## config.mk

```make
export PLATFORM = asap7
export DESIGN_NAME = lsu_ctrl_flat
export DESIGN_NICKNAME = d
export VERILOG_FILES = /design/src/rtl/lsu_ctrl_if.sv /design/src/rtl/lsu_ctrl.sv /design/src/flat_wrapper.sv
export SDC_FILE = /design/constraint.sdc
export NUM_CORES = 1
export LEC_CHECK = 0
export BUFFER_PORTS_ARGS = -buffer_cell BUFx2_ASAP7_75t_R
export CAP_MARGIN = 15
export CORE_AREA = 0.5 0.5 16.2 16.4
export CORNER = TC
export CTS_CLUSTER_DIAMETER = 20
export CTS_CLUSTER_SIZE = 40
export DETAILED_ROUTE_END_ITERATION = 10
export DIE_AREA = 0 0 16.7 16.9
export PLACE_DENSITY = 0.8
export SLEW_MARGIN = 10
export SYNTH_ARGS = -nofsm -noshare
export SYNTH_HDL_FRONTEND = slang
export SYNTH_SLANG_ARGS = --single-unit
```

## constraint.sdc

```tcl
# times in ps, capacitances in fF
create_clock -name lsu_clk -period 600 [get_ports lsu_clk]
set_clock_uncertainty 5 [all_clocks]
set_input_delay 90 -clock lsu_clk [delete_from_list [all_inputs] [get_ports lsu_clk]]
set_output_delay 90 -clock lsu_clk [all_outputs]
set_load 0.5 [all_outputs]
```

## src/rtl/lsu_ctrl_if.sv

```systemverilog
// Core-side request/response and data-memory beat signals of the load/store unit.
// The slave modport is the LSU view; the master modport is the core and memory side.
interface lsu_ctrl_if #(
  parameter int unsigned AW    = 32,
  parameter int unsigned CNT_W = 16
);
  logic             lsu_req_valid;
  logic             lsu_req_ready;
  logic [2:0]       lsu_instr;
  logic [AW-1:0]    lsu_addr;
  logic [31:0]      lsu_wdata;
  logic             lsu_rsp_valid;
  logic [31:0]      lsu_rdata;
  logic [CNT_W-1:0] lsu_split_cnt;
  logic [AW-1:0]    mem_addr;
  logic             mem_R;
  logic             mem_W;
  logic [3:0]       mem_be;
  logic [31:0]      mem_wdata;
  logic [31:0]      mem_rdata;

  modport master (
    output lsu_req_valid, lsu_instr, lsu_addr, lsu_wdata, mem_rdata,
    input  lsu_req_ready, lsu_rsp_valid, lsu_rdata, lsu_split_cnt,
           mem_addr, mem_R, mem_W, mem_be, mem_wdata
  );

  modport slave (
    input  lsu_req_valid, lsu_instr, lsu_addr, lsu_wdata, mem_rdata,
    output lsu_req_ready, lsu_rsp_valid, lsu_rdata, lsu_split_cnt,
           mem_addr, mem_R, mem_W, mem_be, mem_wdata
  );
endinterface

```

## src/rtl/lsu_ctrl.sv

```systemverilog
// Load/store initiator: issues word-aligned byte-enabled beats, splitting accesses
// that cross a word boundary, and returns sign/zero-extended load data.
module lsu_ctrl #(
  parameter int unsigned AW    = 32,
  parameter int unsigned CNT_W = 16
) (
  input logic       lsu_clk,
  input logic       lsu_rst_n,
  lsu_ctrl_if.slave bus
);

  typedef enum logic [2:0] {IDLE, BEAT0, BEAT1, RDWAIT, RESP} state_t;
  typedef enum logic [2:0] {I_LW, I_LB, I_LBU, I_LH, I_LHU, I_SW, I_SB, I_SH} instr_t;

  state_t           state, state_nxt;
  instr_t           instr_q;
  logic [AW-1:0]    addr_q;
  logic [31:0]      wdata_q;
  logic [31:0]      lo_q;
  logic [31:0]      rdata_q;
  logic [CNT_W-1:0] cnt_q;

  function automatic logic [2:0] acc_size(input instr_t i);
    case (i)
      I_LW, I_SW:        acc_size = 3'd4;
      I_LH, I_LHU, I_SH: acc_size = 3'd2;
      default:           acc_size = 3'd1;
    endcase
  endfunction

  function automatic logic crosses(input instr_t i, input logic [1:0] o);
    crosses = ({2'b00, o} + {1'b0, acc_size(i)}) > 4'd4;
  endfunction

  logic          accept;
  logic [1:0]    o_q;
  logic          split_q;
  logic          load_q;
  logic [3:0]    mask;
  logic [7:0]    be_wide;
  logic [63:0]   wd_wide;
  logic [AW-1:0] w0_addr;
  logic [63:0]   rd_pair;
  logic [31:0]   rd_shift;
  logic [31:0]   rd_ext;

  assign accept  = bus.lsu_req_valid && (state == IDLE);
  assign o_q     = addr_q[1:0];
  assign split_q = crosses(instr_q, o_q);
  assign load_q  = (instr_q <= I_LHU);
  assign w0_addr = {addr_q[AW-1:2], 2'b00};

  // Shifting a double-width vector gives both beats at once: the low half is
  // beat0's lanes, the high half is what spills into the next word.
  always_comb begin
    case (acc_size(instr_q))
      3'd4:    mask = 4'hF;
      3'd2:    mask = 4'h3;
      default: mask = 4'h1;
    endcase
    be_wide = {4'b0000, mask} << o_q;
    wd_wide = {32'h0, wdata_q} << {o_q, 3'b000};
  end

  always_comb begin
    rd_pair  = split_q ? {bus.mem_rdata, lo_q} : {32'h0, bus.mem_rdata};
    rd_shift = 32'(rd_pair >> {o_q, 3'b000});
    case (instr_q)
      I_LB:    rd_ext = {{24{rd_shift[7]}}, rd_shift[7:0]};
      I_LBU:   rd_ext = {24'h0, rd_shift[7:0]};
      I_LH:    rd_ext = {{16{rd_shift[15]}}, rd_shift[15:0]};
      I_LHU:   rd_ext = {16'h0, rd_shift[15:0]};
      default: rd_ext = rd_shift;
    endcase
  end

  always_ff @(posedge lsu_clk) begin
    if (!lsu_rst_n) begin
      state   <= IDLE;
      instr_q <= I_LW;
      addr_q  <= '0;
      wdata_q <= '0;
      lo_q    <= '0;
      rdata_q <= '0;
      cnt_q   <= '0;
    end else begin
      state <= state_nxt;
      if (accept) begin
        instr_q <= instr_t'(bus.lsu_instr);
        addr_q  <= bus.lsu_addr;
        wdata_q <= bus.lsu_wdata;
        if (crosses(instr_t'(bus.lsu_instr), bus.lsu_addr[1:0]) && (cnt_q != '1))
          cnt_q <= cnt_q + CNT_W'(1);
      end
      if (state == BEAT1)
        lo_q <= bus.mem_rdata;
      if (state == RDWAIT)
        rdata_q <= rd_ext;
      else if ((state_nxt == RESP) && !load_q)
        rdata_q <= '0;
    end
  end

  always_comb begin
    state_nxt = state;
    case (state)
      IDLE:    if (bus.lsu_req_valid) state_nxt = BEAT0;
      BEAT0:   state_nxt = split_q ? BEAT1 : (load_q ? RDWAIT : RESP);
      BEAT1:   state_nxt = load_q ? RDWAIT : RESP;
      RDWAIT:  state_nxt = RESP;
      RESP:    state_nxt = IDLE;
      default: state_nxt = IDLE;
    endcase
  end

  always_comb begin
    bus.lsu_req_ready = (state == IDLE);
    bus.lsu_rsp_valid = (state == RESP);
    bus.lsu_rdata     = rdata_q;
    bus.lsu_split_cnt = cnt_q;
    bus.mem_addr      = '0;
    bus.mem_R         = 1'b0;
    bus.mem_W         = 1'b0;
    bus.mem_be        = '0;
    bus.mem_wdata     = '0;
    case (state)
      BEAT0: begin
        bus.mem_addr  = w0_addr;
        bus.mem_R     = load_q;
        bus.mem_W     = !load_q;
        bus.mem_be    = be_wide[3:0];
        bus.mem_wdata = wd_wide[31:0];
      end
      BEAT1: begin
        bus.mem_addr  = w0_addr + AW'(4);
        bus.mem_R     = load_q;
        bus.mem_W     = !load_q;
        bus.mem_be    = be_wide[7:4];
        bus.mem_wdata = wd_wide[63:32];
      end
      default: ;
    endcase
  end

endmodule

```

## src/flat_wrapper.sv

```systemverilog
// flat-port wrapper written by rule: the top's interface ports become plain ports
module lsu_ctrl_flat 
#(
  parameter int unsigned AW    = 32,
  parameter int unsigned CNT_W = 16
)
  (lsu_clk, lsu_rst_n, bus_lsu_req_valid, bus_lsu_instr, bus_lsu_addr, bus_lsu_wdata, bus_mem_rdata, bus_lsu_req_ready, bus_lsu_rsp_valid, bus_lsu_rdata, bus_lsu_split_cnt, bus_mem_addr, bus_mem_R, bus_mem_W, bus_mem_be, bus_mem_wdata);
  lsu_ctrl_if #(.AW(AW), .CNT_W(CNT_W)) bus_i ();
  input logic lsu_clk;
  input logic lsu_rst_n;
  input wire logic [$bits(bus_i.lsu_req_valid)-1:0] bus_lsu_req_valid;
  input wire logic [$bits(bus_i.lsu_instr)-1:0] bus_lsu_instr;
  input wire logic [$bits(bus_i.lsu_addr)-1:0] bus_lsu_addr;
  input wire logic [$bits(bus_i.lsu_wdata)-1:0] bus_lsu_wdata;
  input wire logic [$bits(bus_i.mem_rdata)-1:0] bus_mem_rdata;
  output wire logic [$bits(bus_i.lsu_req_ready)-1:0] bus_lsu_req_ready;
  output wire logic [$bits(bus_i.lsu_rsp_valid)-1:0] bus_lsu_rsp_valid;
  output wire logic [$bits(bus_i.lsu_rdata)-1:0] bus_lsu_rdata;
  output wire logic [$bits(bus_i.lsu_split_cnt)-1:0] bus_lsu_split_cnt;
  output wire logic [$bits(bus_i.mem_addr)-1:0] bus_mem_addr;
  output wire logic [$bits(bus_i.mem_R)-1:0] bus_mem_R;
  output wire logic [$bits(bus_i.mem_W)-1:0] bus_mem_W;
  output wire logic [$bits(bus_i.mem_be)-1:0] bus_mem_be;
  output wire logic [$bits(bus_i.mem_wdata)-1:0] bus_mem_wdata;
  assign bus_i.lsu_req_valid = bus_lsu_req_valid;
  assign bus_i.lsu_instr = bus_lsu_instr;
  assign bus_i.lsu_addr = bus_lsu_addr;
  assign bus_i.lsu_wdata = bus_lsu_wdata;
  assign bus_i.mem_rdata = bus_mem_rdata;
  assign bus_lsu_req_ready = bus_i.lsu_req_ready;
  assign bus_lsu_rsp_valid = bus_i.lsu_rsp_valid;
  assign bus_lsu_rdata = bus_i.lsu_rdata;
  assign bus_lsu_split_cnt = bus_i.lsu_split_cnt;
  assign bus_mem_addr = bus_i.mem_addr;
  assign bus_mem_R = bus_i.mem_R;
  assign bus_mem_W = bus_i.mem_W;
  assign bus_mem_be = bus_i.mem_be;
  assign bus_mem_wdata = bus_i.mem_wdata;
  lsu_ctrl #(.AW(AW), .CNT_W(CNT_W)) u_core (.lsu_clk(lsu_clk), .lsu_rst_n(lsu_rst_n), .bus(bus_i));
endmodule
```

==> results.sh, run 1 <==
export IMPL_power_density_nw_per_um2=10600
export IMPL_max_cap_violations=0
export IMPL_grt_pass1_vias=10247
export IMPL_worstSetupPathType="flip-flop to output port"
export IMPL_tightest_slew_ps=185
export IMPL_io_buffers=219
export IMPL_rsz0062_at_grt="no"
export IMPL_synth_fa_ha_area_share_pct=0
export IMPL_grt_max_degree=103
export IMPL_place_congestion=0.596
export IMPL_vias=11818
export IMPL_leakage_nw=146
export IMPL_synth_seq_cells=149
export IMPL_critPathCaptureType="output port"
export IMPL_start_kind="flip-flop"
export IMPL_drt_wirelength_per_cell_um=2.31
export IMPL_grt_overflow=0
export IMPL_ys_types=36
export IMPL_netlist_area_sq_um=138
export IMPL_fmax_mhz=1730
export IMPL_coreArea_sq_um=245
export IMPL_finalCriticalPeriod_ps=577
export IMPL_clk_pin_slew_ps=19
export IMPL_tns_ps=0
export IMPL_setup_viol=0
export IMPL_clk_insertion_delay_late_ps=85
export IMPL_grt_pass1_wl_mm=5.14
export IMPL_pin_count=222
export IMPL_layout_common_cells="220 x BUFx2, 146 x DFFHQNx1, 138 x OA211x2, 125 x INVx1, 106 x AO21x1"
export IMPL_required_ps=505
export IMPL_final_common_cell="BUFx2"
export IMPL_postRouteAntennaNets=0
export IMPL_fill_cells=1372
export IMPL_peakVddDrop_v=0.00406
export IMPL_netlist_instances=1173
export IMPL_dp_hpwl_mm=2.34
export IMPL_cts_sinks=149
export IMPL_setup_ws_ps=22.5
export IMPL_finalHoldViolations=0
export IMPL_htree_levels=4
export IMPL_routed_via_density=8.17
export IMPL_postRouteWirelength_mm=3.34
export IMPL_yosys_area_share_simple_pct=23.0
export IMPL_min_path_type="input port to flip-flop"
export IMPL_dr_first_iter_drc_count=342
export IMPL_avgSynthCellArea_sq_um=0.118
export IMPL_cts_buffer_depth=2
export IMPL_die_w_um=16.7
export IMPL_outcome="finished clean"
export IMPL_yosys_warnings=1
export IMPL_arrival_ps=482
export IMPL_cts_tree="done"
export IMPL_drive_above_1_share_pct=46.6
export IMPL_fin_crit_sh_pct=96.2
export IMPL_die_y_um=16.9
export IMPL_slew_headroom_pct=42.3
export IMPL_row_count=58
export IMPL_synth_compound_area_share_pct=34.6
export IMPL_nets=1420
export IMPL_numCtsBuffers=17
export IMPL_multiInputGateArea_sq_um=81.0
export IMPL_die_area_sq_um=282
export IMPL_drv_slew=0
export IMPL_pre_cts_ws_ps=83.4
export IMPL_first_pass_iters=4
export IMPL_seqCellArea_sq_um=43.5
export IMPL_drc_errors=0
export IMPL_grt_use_total_pct=13.9
export IMPL_area_delta_synth_final_pct=13.2
export IMPL_start_util_pct=56.4
export IMPL_power_w=0.00167
export IMPL_path_max_fanout=8
export IMPL_cts_hold_buffers=0
export IMPL_num_antenna_cells=0
export IMPL_clockRootBuffer="BUFx4"
export IMPL_synth_comb_area_leader="compound AO/OA/AOI/OAI gates"
export IMPL_yosysSeqAreaShare_pct=31.4
export IMPL_synth_xor_xnor_area_share_pct=0.928
[state kept, by name, summed over array words and instances, names as in the netlist]
signal / cells
u_core.addr_q: 32
u_core.bus.lsu_rdata: 32
u_core.bus.lsu_split_cnt: 16
u_core.instr_q: 3
u_core.lo_q: 31
u_core.state: 3
u_core.wdata_q: 32
[final cells by class]
cell class	instances	area share, %
Inverter	126	3.53
Tie cell	2	0.0559
Multi-Input combinational cell	787	51.7
Tap cell	116	2.16
Clock buffer	20	2.55
Timing Repair Buffer	235	11.2
Clock inverter	12	0.988
Sequential cell	149	27.8
[power by group]
group / switching (W) / internal (W) / total (W)
Clock: 0.000128 / 0.000148 / 0.000276
Sequential: 0.0000799 / 0.000431 / 0.000511
Combinational: 0.000433 / 0.000446 / 0.000879
[cells by family after synthesis]
group	count (synthesis)
xor+xnor	8
flops	149
other cells	1
simple gates	350
compound gates	429
buf+inv	236
[path summary, 6_finish.rpt]
check / cells after the start / start / endpoint / slack, ps
min: 2 / bus_lsu_addr[2] / u_core.addr_q[2]$_SDFFE_PN0P_ / 28
min reg2reg: 1 / u_core.bus.lsu_split_cnt[15]$_SDFFE_PN0P_ / u_core.bus.lsu_split_cnt[15]$_SDFFE_PN0P_ / 53
max reg2reg: 8 / u_core.instr_q[1]$_SDFFE_PN0P_ / u_core.bus.lsu_rdata[30]$_SDFFE_PN0P_ / 94
max: 8 / u_core.addr_q[2]$_SDFFE_PN0P_ / bus_mem_addr[31] / 23
[worst max-delay path: stages (launching register included)]
cell,delay (ps)
DFFHQNx2,80
OR4x1,61
OR5x1,54
OR4x1,55
OR4x1,54
OR2x2,28
AO21x1,20
AO21x2,24
BUFx2,18
[Yosys cell counts]
cell	instances	area share, %
BUFx4f	1	0.084
AO21x1	106	6.7
AOI211x1	1	0.13
NAND2x1	90	5.7
AND5x1	5	0.42
AO31x2	1	0.17
AND4x1	4	0.30
BUFx3	6	0.38
XOR2x2	2	0.23
NOR2x1	16	1.0
OA21x2	47	3.5
NAND2x2	1	0.11
BUFx2	101	5.3
AOI22x1	1	0.11
AO21x2	1	0.074
OA22x2	8	0.84
OAI21x1	27	2.3
NAND3x1	7	0.81
OA31x2	2	0.32
OA211x2	138	12
OR3x1	35	2.2
INVx1	126	4.0
AO32x1	58	4.9
BUFx6f	2	0.21
OR2x2	66	4.2
AOI21x1	5	0.42
OAI22x1	16	1.7
AO221x1	17	1.8
AO22x1	1	0.095
OR4x1	21	1.6
AND2x2	77	4.9
TIELOx1	1	0.032
AND3x1	24	1.5
OR5x1	4	0.34
DFFHQNx1	149	31
XNOR2x2	6	0.70
[routing by layer]
metal | track usage, % | wire, um | vias to the layer above
M1 | - | - | 4471
M2 | 34.1 | 1250 | 6175
M3 | 26.5 | 1540 | 1031
M4 | 4.27 | 438 | 141
M5 | 3.14 | 106 | 0
M6 | 0 | 0 | 0
M7 | 0 | 0 | -
[through the flow]
step | cell area (sq um) | utilization [%] | hold slack [ps] | instances
6_report | 156 | 63.8 | 28.0 | 1447
2_1_floorplan | 138 | - | 49.2 | 1174
4_1_cts | 156 | 63.8 | 27.3 | 1447
5_1_grt | 156 | 63.8 | 23.3 | 1447
3_3_place_gp | 151 | 61.5 | 52.5 | 1414
3_5_place_dp | 151 | 61.5 | 52.8 | 1414
[timing repair]
item / CTS / global route
gates resized for setup: 1 / 0
setup endpoints to repair: 2 / 0
setup buffers: 1 / 0
(Power assumes the default switching activity.)
==> run 2, diff against run 1 <==
--- a/config.mk
+++ b/config.mk
@@ -7,12 +7,12 @@
 export LEC_CHECK = 0
 export BUFFER_PORTS_ARGS = -buffer_cell BUFx2_ASAP7_75t_R
 export CAP_MARGIN = 15
-export CORE_AREA = 0.5 0.5 16.2 16.4
+export CORE_AREA = 1 1 16.7 16.9
 export CORNER = TC
 export CTS_CLUSTER_DIAMETER = 20
 export CTS_CLUSTER_SIZE = 40
 export DETAILED_ROUTE_END_ITERATION = 10
-export DIE_AREA = 0 0 16.7 16.9
+export DIE_AREA = 0 0 17.7 17.9
 export PLACE_DENSITY = 0.8
 export SLEW_MARGIN = 10
 export SYNTH_ARGS = -nofsm -noshare
==> run 2 against run 1 <==
  * Clock power increased by 9.1%
  * Die area rose by 12%
  * Critical endpoint unchanged
  * Critical path depth unchanged
  * Largest cell class unchanged
  * Maximum frequency shrank 1.0%
  * Total power grew 1.9%
==> results.sh, run 2 (synthesized netlist as in run 1, its figures left out) <==
export IMPL_postRouteAntennaNets=0
export IMPL_start_kind="flip-flop"
export IMPL_max_stage_delay_ps=75
export IMPL_grt_pass1_wl_mm=5.36
export IMPL_start_util_pct=56.4
export IMPL_arrival_ps=489
export IMPL_pwr_share_comb_pct=52.1
export IMPL_postRouteWirelength_mm=3.48
export IMPL_max_cap_violations=0
export IMPL_peakVddDrop_v=0.00374
export IMPL_grt_pass1_vias=10609
export IMPL_worstSetupPathType="flip-flop to output port"
export IMPL_required_ps=505
export IMPL_wl_m2_mm=1.29
export IMPL_cpMostUsedCell="OR4x1"
export IMPL_coreArea_sq_um=245
export IMPL_finalHoldViolations=0
export IMPL_intPower_w=0.00105
export IMPL_tns_ps=0
export IMPL_critPathCaptureType="output port"
export IMPL_clkPwrFrac_pct=17.7
export IMPL_layout_common_cells="219 x BUFx2, 146 x DFFHQNx1, 138 x OA211x2, 125 x INVx1, 106 x AO21x1"
export IMPL_cts_buffer_depth=2
export IMPL_min_path_type="input port to flip-flop"
export IMPL_fmax_mhz=1710
export IMPL_fill_cells=1366
export IMPL_area_delta_synth_final_pct=13.9
export IMPL_drt_wirelength_per_cell_um=2.40
export IMPL_place_congestion=0.616
export IMPL_slew_headroom_pct=39.5
export IMPL_cts_hold_buffers=0
export IMPL_nets=1424
export IMPL_numCtsBuffers=17
export IMPL_drive_above_1_share_pct=46.8
export IMPL_cts_tree="done"
export IMPL_die_area_sq_um=317
export IMPL_leakage_nw=148
export IMPL_path_max_fanout=8
export IMPL_drv_slew=0
export IMPL_htree_levels=4
export IMPL_grt_overflow=0
export IMPL_hold_ws_ps=27.2
export IMPL_outcome="finished clean"
export IMPL_fin_crit_sh_pct=97.3
export IMPL_p_sw_share_pct=38.0
export IMPL_die_y_um=17.9
export IMPL_rsz0062_at_grt="no"
export IMPL_die_w_um=17.7
export IMPL_cp_slowest_cell="DFFHQNx1"
export IMPL_num_antenna_cells=0
export IMPL_dp_hpwl_mm=2.45
export IMPL_first_pass_iters=5
export IMPL_wl_m4_um=476
export IMPL_vias=11966
export IMPL_cts_sinks=149
export IMPL_finalCriticalPeriod_ps=584
export IMPL_power_density_nw_per_um2=10800
export IMPL_final_common_cell="BUFx2"
export IMPL_setup_viol=0
export IMPL_crit_buf_inv=1
export IMPL_row_count=58
export IMPL_dr_wl_m3_mm=1.59
export IMPL_dr_first_iter_drc_count=452
export IMPL_pin_count=222
export IMPL_tightest_slew_ps=194
export IMPL_routed_via_density=8.25
export IMPL_p_sw_w=0.000645
export IMPL_crit_family="simple AND/OR/NAND/NOR gates"
export IMPL_path_cells="OR4x1 -> OR5x2 -> OR4x1 -> OR4x1 -> OR2x2 -> AO21x1 -> AO21x2 -> BUFx2"
export IMPL_grt_use_total_pct=12.8
export IMPL_grt_max_degree=103
export IMPL_clk_insertion_delay_late_ps=85
export IMPL_power_frac_seq_pct=30.1
export IMPL_drc_errors=0
export IMPL_fin_util_pct=64.2
export IMPL_io_buffers=219
export IMPL_clockRootBuffer="BUFx4"
export IMPL_clk_pin_slew_ps=19
## run 2: cell types whose count changed in the layout (fill, tap and decap cells not counted), sizes merged
| cell | previous run | this run |
|---|---|---|
| BUF | 255 | 261 |
| INV | 136 | 134 |
## run 2: worst paths after layout
kind                                                           startpoint                                   endpoint  slack [ps]  depth (start not counted)
worst min register to register  u_core.bus.lsu_split_cnt[15]$_SDFFE_PN0P_  u_core.bus.lsu_split_cnt[15]$_SDFFE_PN0P_          53                          1
worst min-delay path                                      bus_lsu_addr[2]              u_core.addr_q[2]$_SDFFE_PN0P_          27                          2
worst max-delay path                        u_core.addr_q[3]$_SDFFE_PN0P_                           bus_mem_addr[31]          16                          8
worst max register to register             u_core.instr_q[1]$_SDFFE_PN0P_      u_core.bus.lsu_rdata[29]$_SDFFE_PN0P_         107                          7
## run 2: worst register-to-register path, stage by stage (launching register included)
cell and delay (ps):
DFFHQNx1 89, INVx1 59, OR3x1 87, NAND2x2 40
OA21x2 33, AO221x1 61, OA31x2 69, AO221x1 35
## run 2: what timing repair did
item,4_1_cts,5_1_grt
pin swaps,1,0
setup endpoints to repair,2,1
gates resized for setup,2,0
setup buffers,1,3
## run 2: per-stage QoR
step	std cells	setup slack [ps]	instance area, sq um	power [W]
final	1451	16.5	157	0.00170
after detailed placement	1415	82.8	151	0.00139
after CTS	1448	10.9	157	0.00169
after global routing	1451	2.59	157	0.00175
after global placement	1415	88.5	151	0.00138
after floorplan	1174	136	138	0.00127
## run 2: final cells by class
class	count	area, sq um	share of cell area (%)
Multi-Input combinational cell	787	81.0	51.4
Sequential cell	149	43.5	27.6
Timing Repair Buffer	239	17.9	11.4
Inverter	126	5.53	3.51
Clock buffer	22	4.68	2.97
Tap cell	116	3.38	2.15
Clock inverter	10	1.39	0.880
Tie cell	2	0.0875	0.0556
## run 2: layer usage
layer	track usage (%)	vias up	part of all wire (%)
M1	-	4479	-
M2	30.8	6276	37
M3	24.2	1061	46
M4	4.36	148	14
M5	3.21	2	3.5
M6	0	0	0
M7	0	-	0
## run 2: power groups by stage
stage / logic, W / clock network (W) / registers (W)
global route: 0.000921 / 0.000310 / 0.000516
CTS: 0.000873 / 0.000301 / 0.000511
finish: 0.000885 / 0.000301 / 0.000511
floorplan: 0.000772 / 0 / 0.000496
global placement: 0.000864 / 0 / 0.000520
detailed placement: 0.000869 / 0 / 0.000521
==> run 3, diff against run 2 <==
--- a/config.mk
+++ b/config.mk
@@ -14,6 +14,7 @@
 export DETAILED_ROUTE_END_ITERATION = 10
 export DIE_AREA = 0 0 17.7 17.9
 export PLACE_DENSITY = 0.8
+export SETUP_SLACK_MARGIN = 20.0
 export SLEW_MARGIN = 10
 export SYNTH_ARGS = -nofsm -noshare
 export SYNTH_HDL_FRONTEND = slang
==> run 3 against run 2 <==
  * Wire length is 0.17% higher
  * First-iteration DRC count is 6.4% lower
  * Clock power is essentially flat
  * Cell count is the same
  * Hold slack improved by 0.21 ps
  * Sequential power about the same
  * Combinational power about the same
  * Setup slack better by 18 ps
  * Cell area about the same
  * Register-to-register slack about the same
  * Via count about the same
  * Critical endpoint unchanged
  * Largest cell class unchanged
  * Largest power group unchanged
==> results.sh, run 3 (synthesized netlist as in run 1, its figures left out) <==
export IMPL_outcome="finished clean"
export IMPL_rr_worst_depth=7
export IMPL_drv_slew=0
export IMPL_tightest_slew_ps=190
export IMPL_grt_pass1_vias=10624
export IMPL_grt_use_total_pct=12.8
export IMPL_peakVddDrop_v=0.00374
export IMPL_max_cap_violations=0
export IMPL_cts_sinks=149
export IMPL_final_common_cell="BUFx2"
export IMPL_arrival_ps=470
export IMPL_tns_ps=0
export IMPL_clk_insertion_delay_late_ps=85
export IMPL_fmax_mhz=1770
export IMPL_hold_ws_ps=27.4
export IMPL_critPathCaptureType="output port"
export IMPL_layout_common_cells="219 x BUFx2, 145 x DFFHQNx1, 138 x OA211x2, 125 x INVx1, 106 x AO21x1"
export IMPL_place_congestion=0.616
export IMPL_stdcell_count=1451
export IMPL_power_density_nw_per_um2=10800
export IMPL_drc_errors=0
export IMPL_routed_via_density=8.24
export IMPL_pin_count=222
export IMPL_postRouteAntennaNets=0
export IMPL_die_area_sq_um=317
export IMPL_area_delta_synth_final_pct=13.9
export IMPL_slew_headroom_pct=40.6
export IMPL_power_frac_seq_pct=30.1
export IMPL_cts_buffer_depth=2
export IMPL_min_path_type="input port to flip-flop"
export IMPL_first_pass_iters=4
export IMPL_rrSetupSlack_ps=109
export IMPL_cts_tree="done"
export IMPL_r2r_end="u_core.bus.lsu_rdata[29]$_SDFFE_PN0P_"
export IMPL_finalHoldViolations=0
export IMPL_drt_wirelength_per_cell_um=2.40
export IMPL_io_buffers=219
export IMPL_dp_cells=1415
export IMPL_crit_path_end="bus_mem_addr[31]"
export IMPL_pre_cts_ws_ps=82.8
export IMPL_leakage_nw=148
export IMPL_coreArea_sq_um=245
export IMPL_grt_overflow=0
export IMPL_postRouteWirelength_mm=3.48
export IMPL_p_sw_w=0.000645
export IMPL_intPower_w=0.00105
export IMPL_startpoint="u_core.addr_q[3]$_SDFFE_PN0P_"
export IMPL_htree_levels=4
export IMPL_die_w_um=17.7
export IMPL_clockRootBuffer="BUFx4"
export IMPL_start_kind="flip-flop"
export IMPL_path_max_fanout=8
export IMPL_num_antenna_cells=0
export IMPL_grt_max_degree=103
export IMPL_pwr_share_comb_pct=52.2
export IMPL_required_ps=505
export IMPL_fin_crit_sh_pct=94.2
export IMPL_worstSetupPathType="flip-flop to output port"
export IMPL_rsz0062_at_grt="no"
export IMPL_vias=11961
export IMPL_start_util_pct=56.4
export IMPL_grt_pass1_wl_mm=5.36
export IMPL_r2r_start="u_core.instr_q[1]$_SDFFE_PN0P_"
export IMPL_dp_hpwl_mm=2.45
export IMPL_die_y_um=17.9
export IMPL_numCtsBuffers=17
export IMPL_setup_ws_ps=34.6
export IMPL_nets=1424
export IMPL_dr_first_iter_drc_count=423
export IMPL_clkPwrFrac_pct=17.7
export IMPL_row_count=58
export IMPL_clk_pin_slew_ps=19
export IMPL_p_sw_share_pct=38.0
export IMPL_drive_above_1_share_pct=46.9
export IMPL_setup_viol=0
export IMPL_finalCriticalPeriod_ps=565
## run 3: worst min path at each step
stage	slack, ps	depth (start not counted)	from	endpoint
2_1_floorplan	49	1	u_core.bus.lsu_split_cnt[15]$_SDFFE_PN0P_	u_core.bus.lsu_split_cnt[15]$_SDFFE_PN0P_
3_3_place_gp	51	1	u_core.bus.lsu_split_cnt[15]$_SDFFE_PN0P_	u_core.bus.lsu_split_cnt[15]$_SDFFE_PN0P_
4_1_cts	26	2	bus_lsu_addr[2]	u_core.addr_q[2]$_SDFFE_PN0P_
5_1_grt	23	2	bus_lsu_addr[3]	u_core.addr_q[3]$_SDFFE_PN0P_
3_5_place_dp	52	1	u_core.bus.lsu_split_cnt[15]$_SDFFE_PN0P_	u_core.bus.lsu_split_cnt[15]$_SDFFE_PN0P_
6_report	27	2	bus_lsu_addr[2]	u_core.addr_q[2]$_SDFFE_PN0P_
## run 3: layout make-up
class,count,area [sq um]
clock buffers,22,4.68
clock inverters,10,1.39
fillers,1363,87.8
inverters,126,5.53
multi-input cells,787,81.0
flip-flops and latches,149,43.5
well taps,116,3.38
tie cells,2,0.0875
repair buffers,239,17.9
## run 3: power groups by stage
stage                     Clock (W)  Sequential, W  Combinational, W
final                      0.000301       0.000510          0.000886
after global placement            0       0.000520          0.000864
after global routing       0.000310       0.000515          0.000922
after floorplan                   0       0.000496          0.000772
after detailed placement          0       0.000521          0.000869
after CTS                  0.000301       0.000510          0.000875
## run 3: what timing repair did
action                                  CTS  global route
resized for setup                         3             0
endpoints found under the setup margin    7             2
cloned                                    0             0
hold buffers                              0             0
setup buffers                             3             1
pin swaps                                 2             0
endpoints found under the hold margin     0             0
## run 3: metrics by stage
stage	area [sq um]	utilization, %	total power, W
floorplan	138	-	0.00127
global placement	151	61.6	0.00138
detailed placement	151	61.6	0.00139
CTS	157	64.2	0.00169
global route	157	64.2	0.00175
finish	157	64.2	0.00170
## run 3: worst max-delay path, stage by stage, from the launching register on
cell and delay (ps):
DFFHQNx2 68, OR4x1 47, OR5x2 73, OR4x1 52
OR4x1 52, OR2x2 28, AO21x1 20, AO21x2 24
BUFx2 19
## run 3: routing by layer
metal / track usage, % / routed length, um
M7: 0 / 2
M6: 0 / 0
M5: 3.21 / 116
M4: 4.36 / 460
M3: 24.3 / 1610
M2: 30.8 / 1300
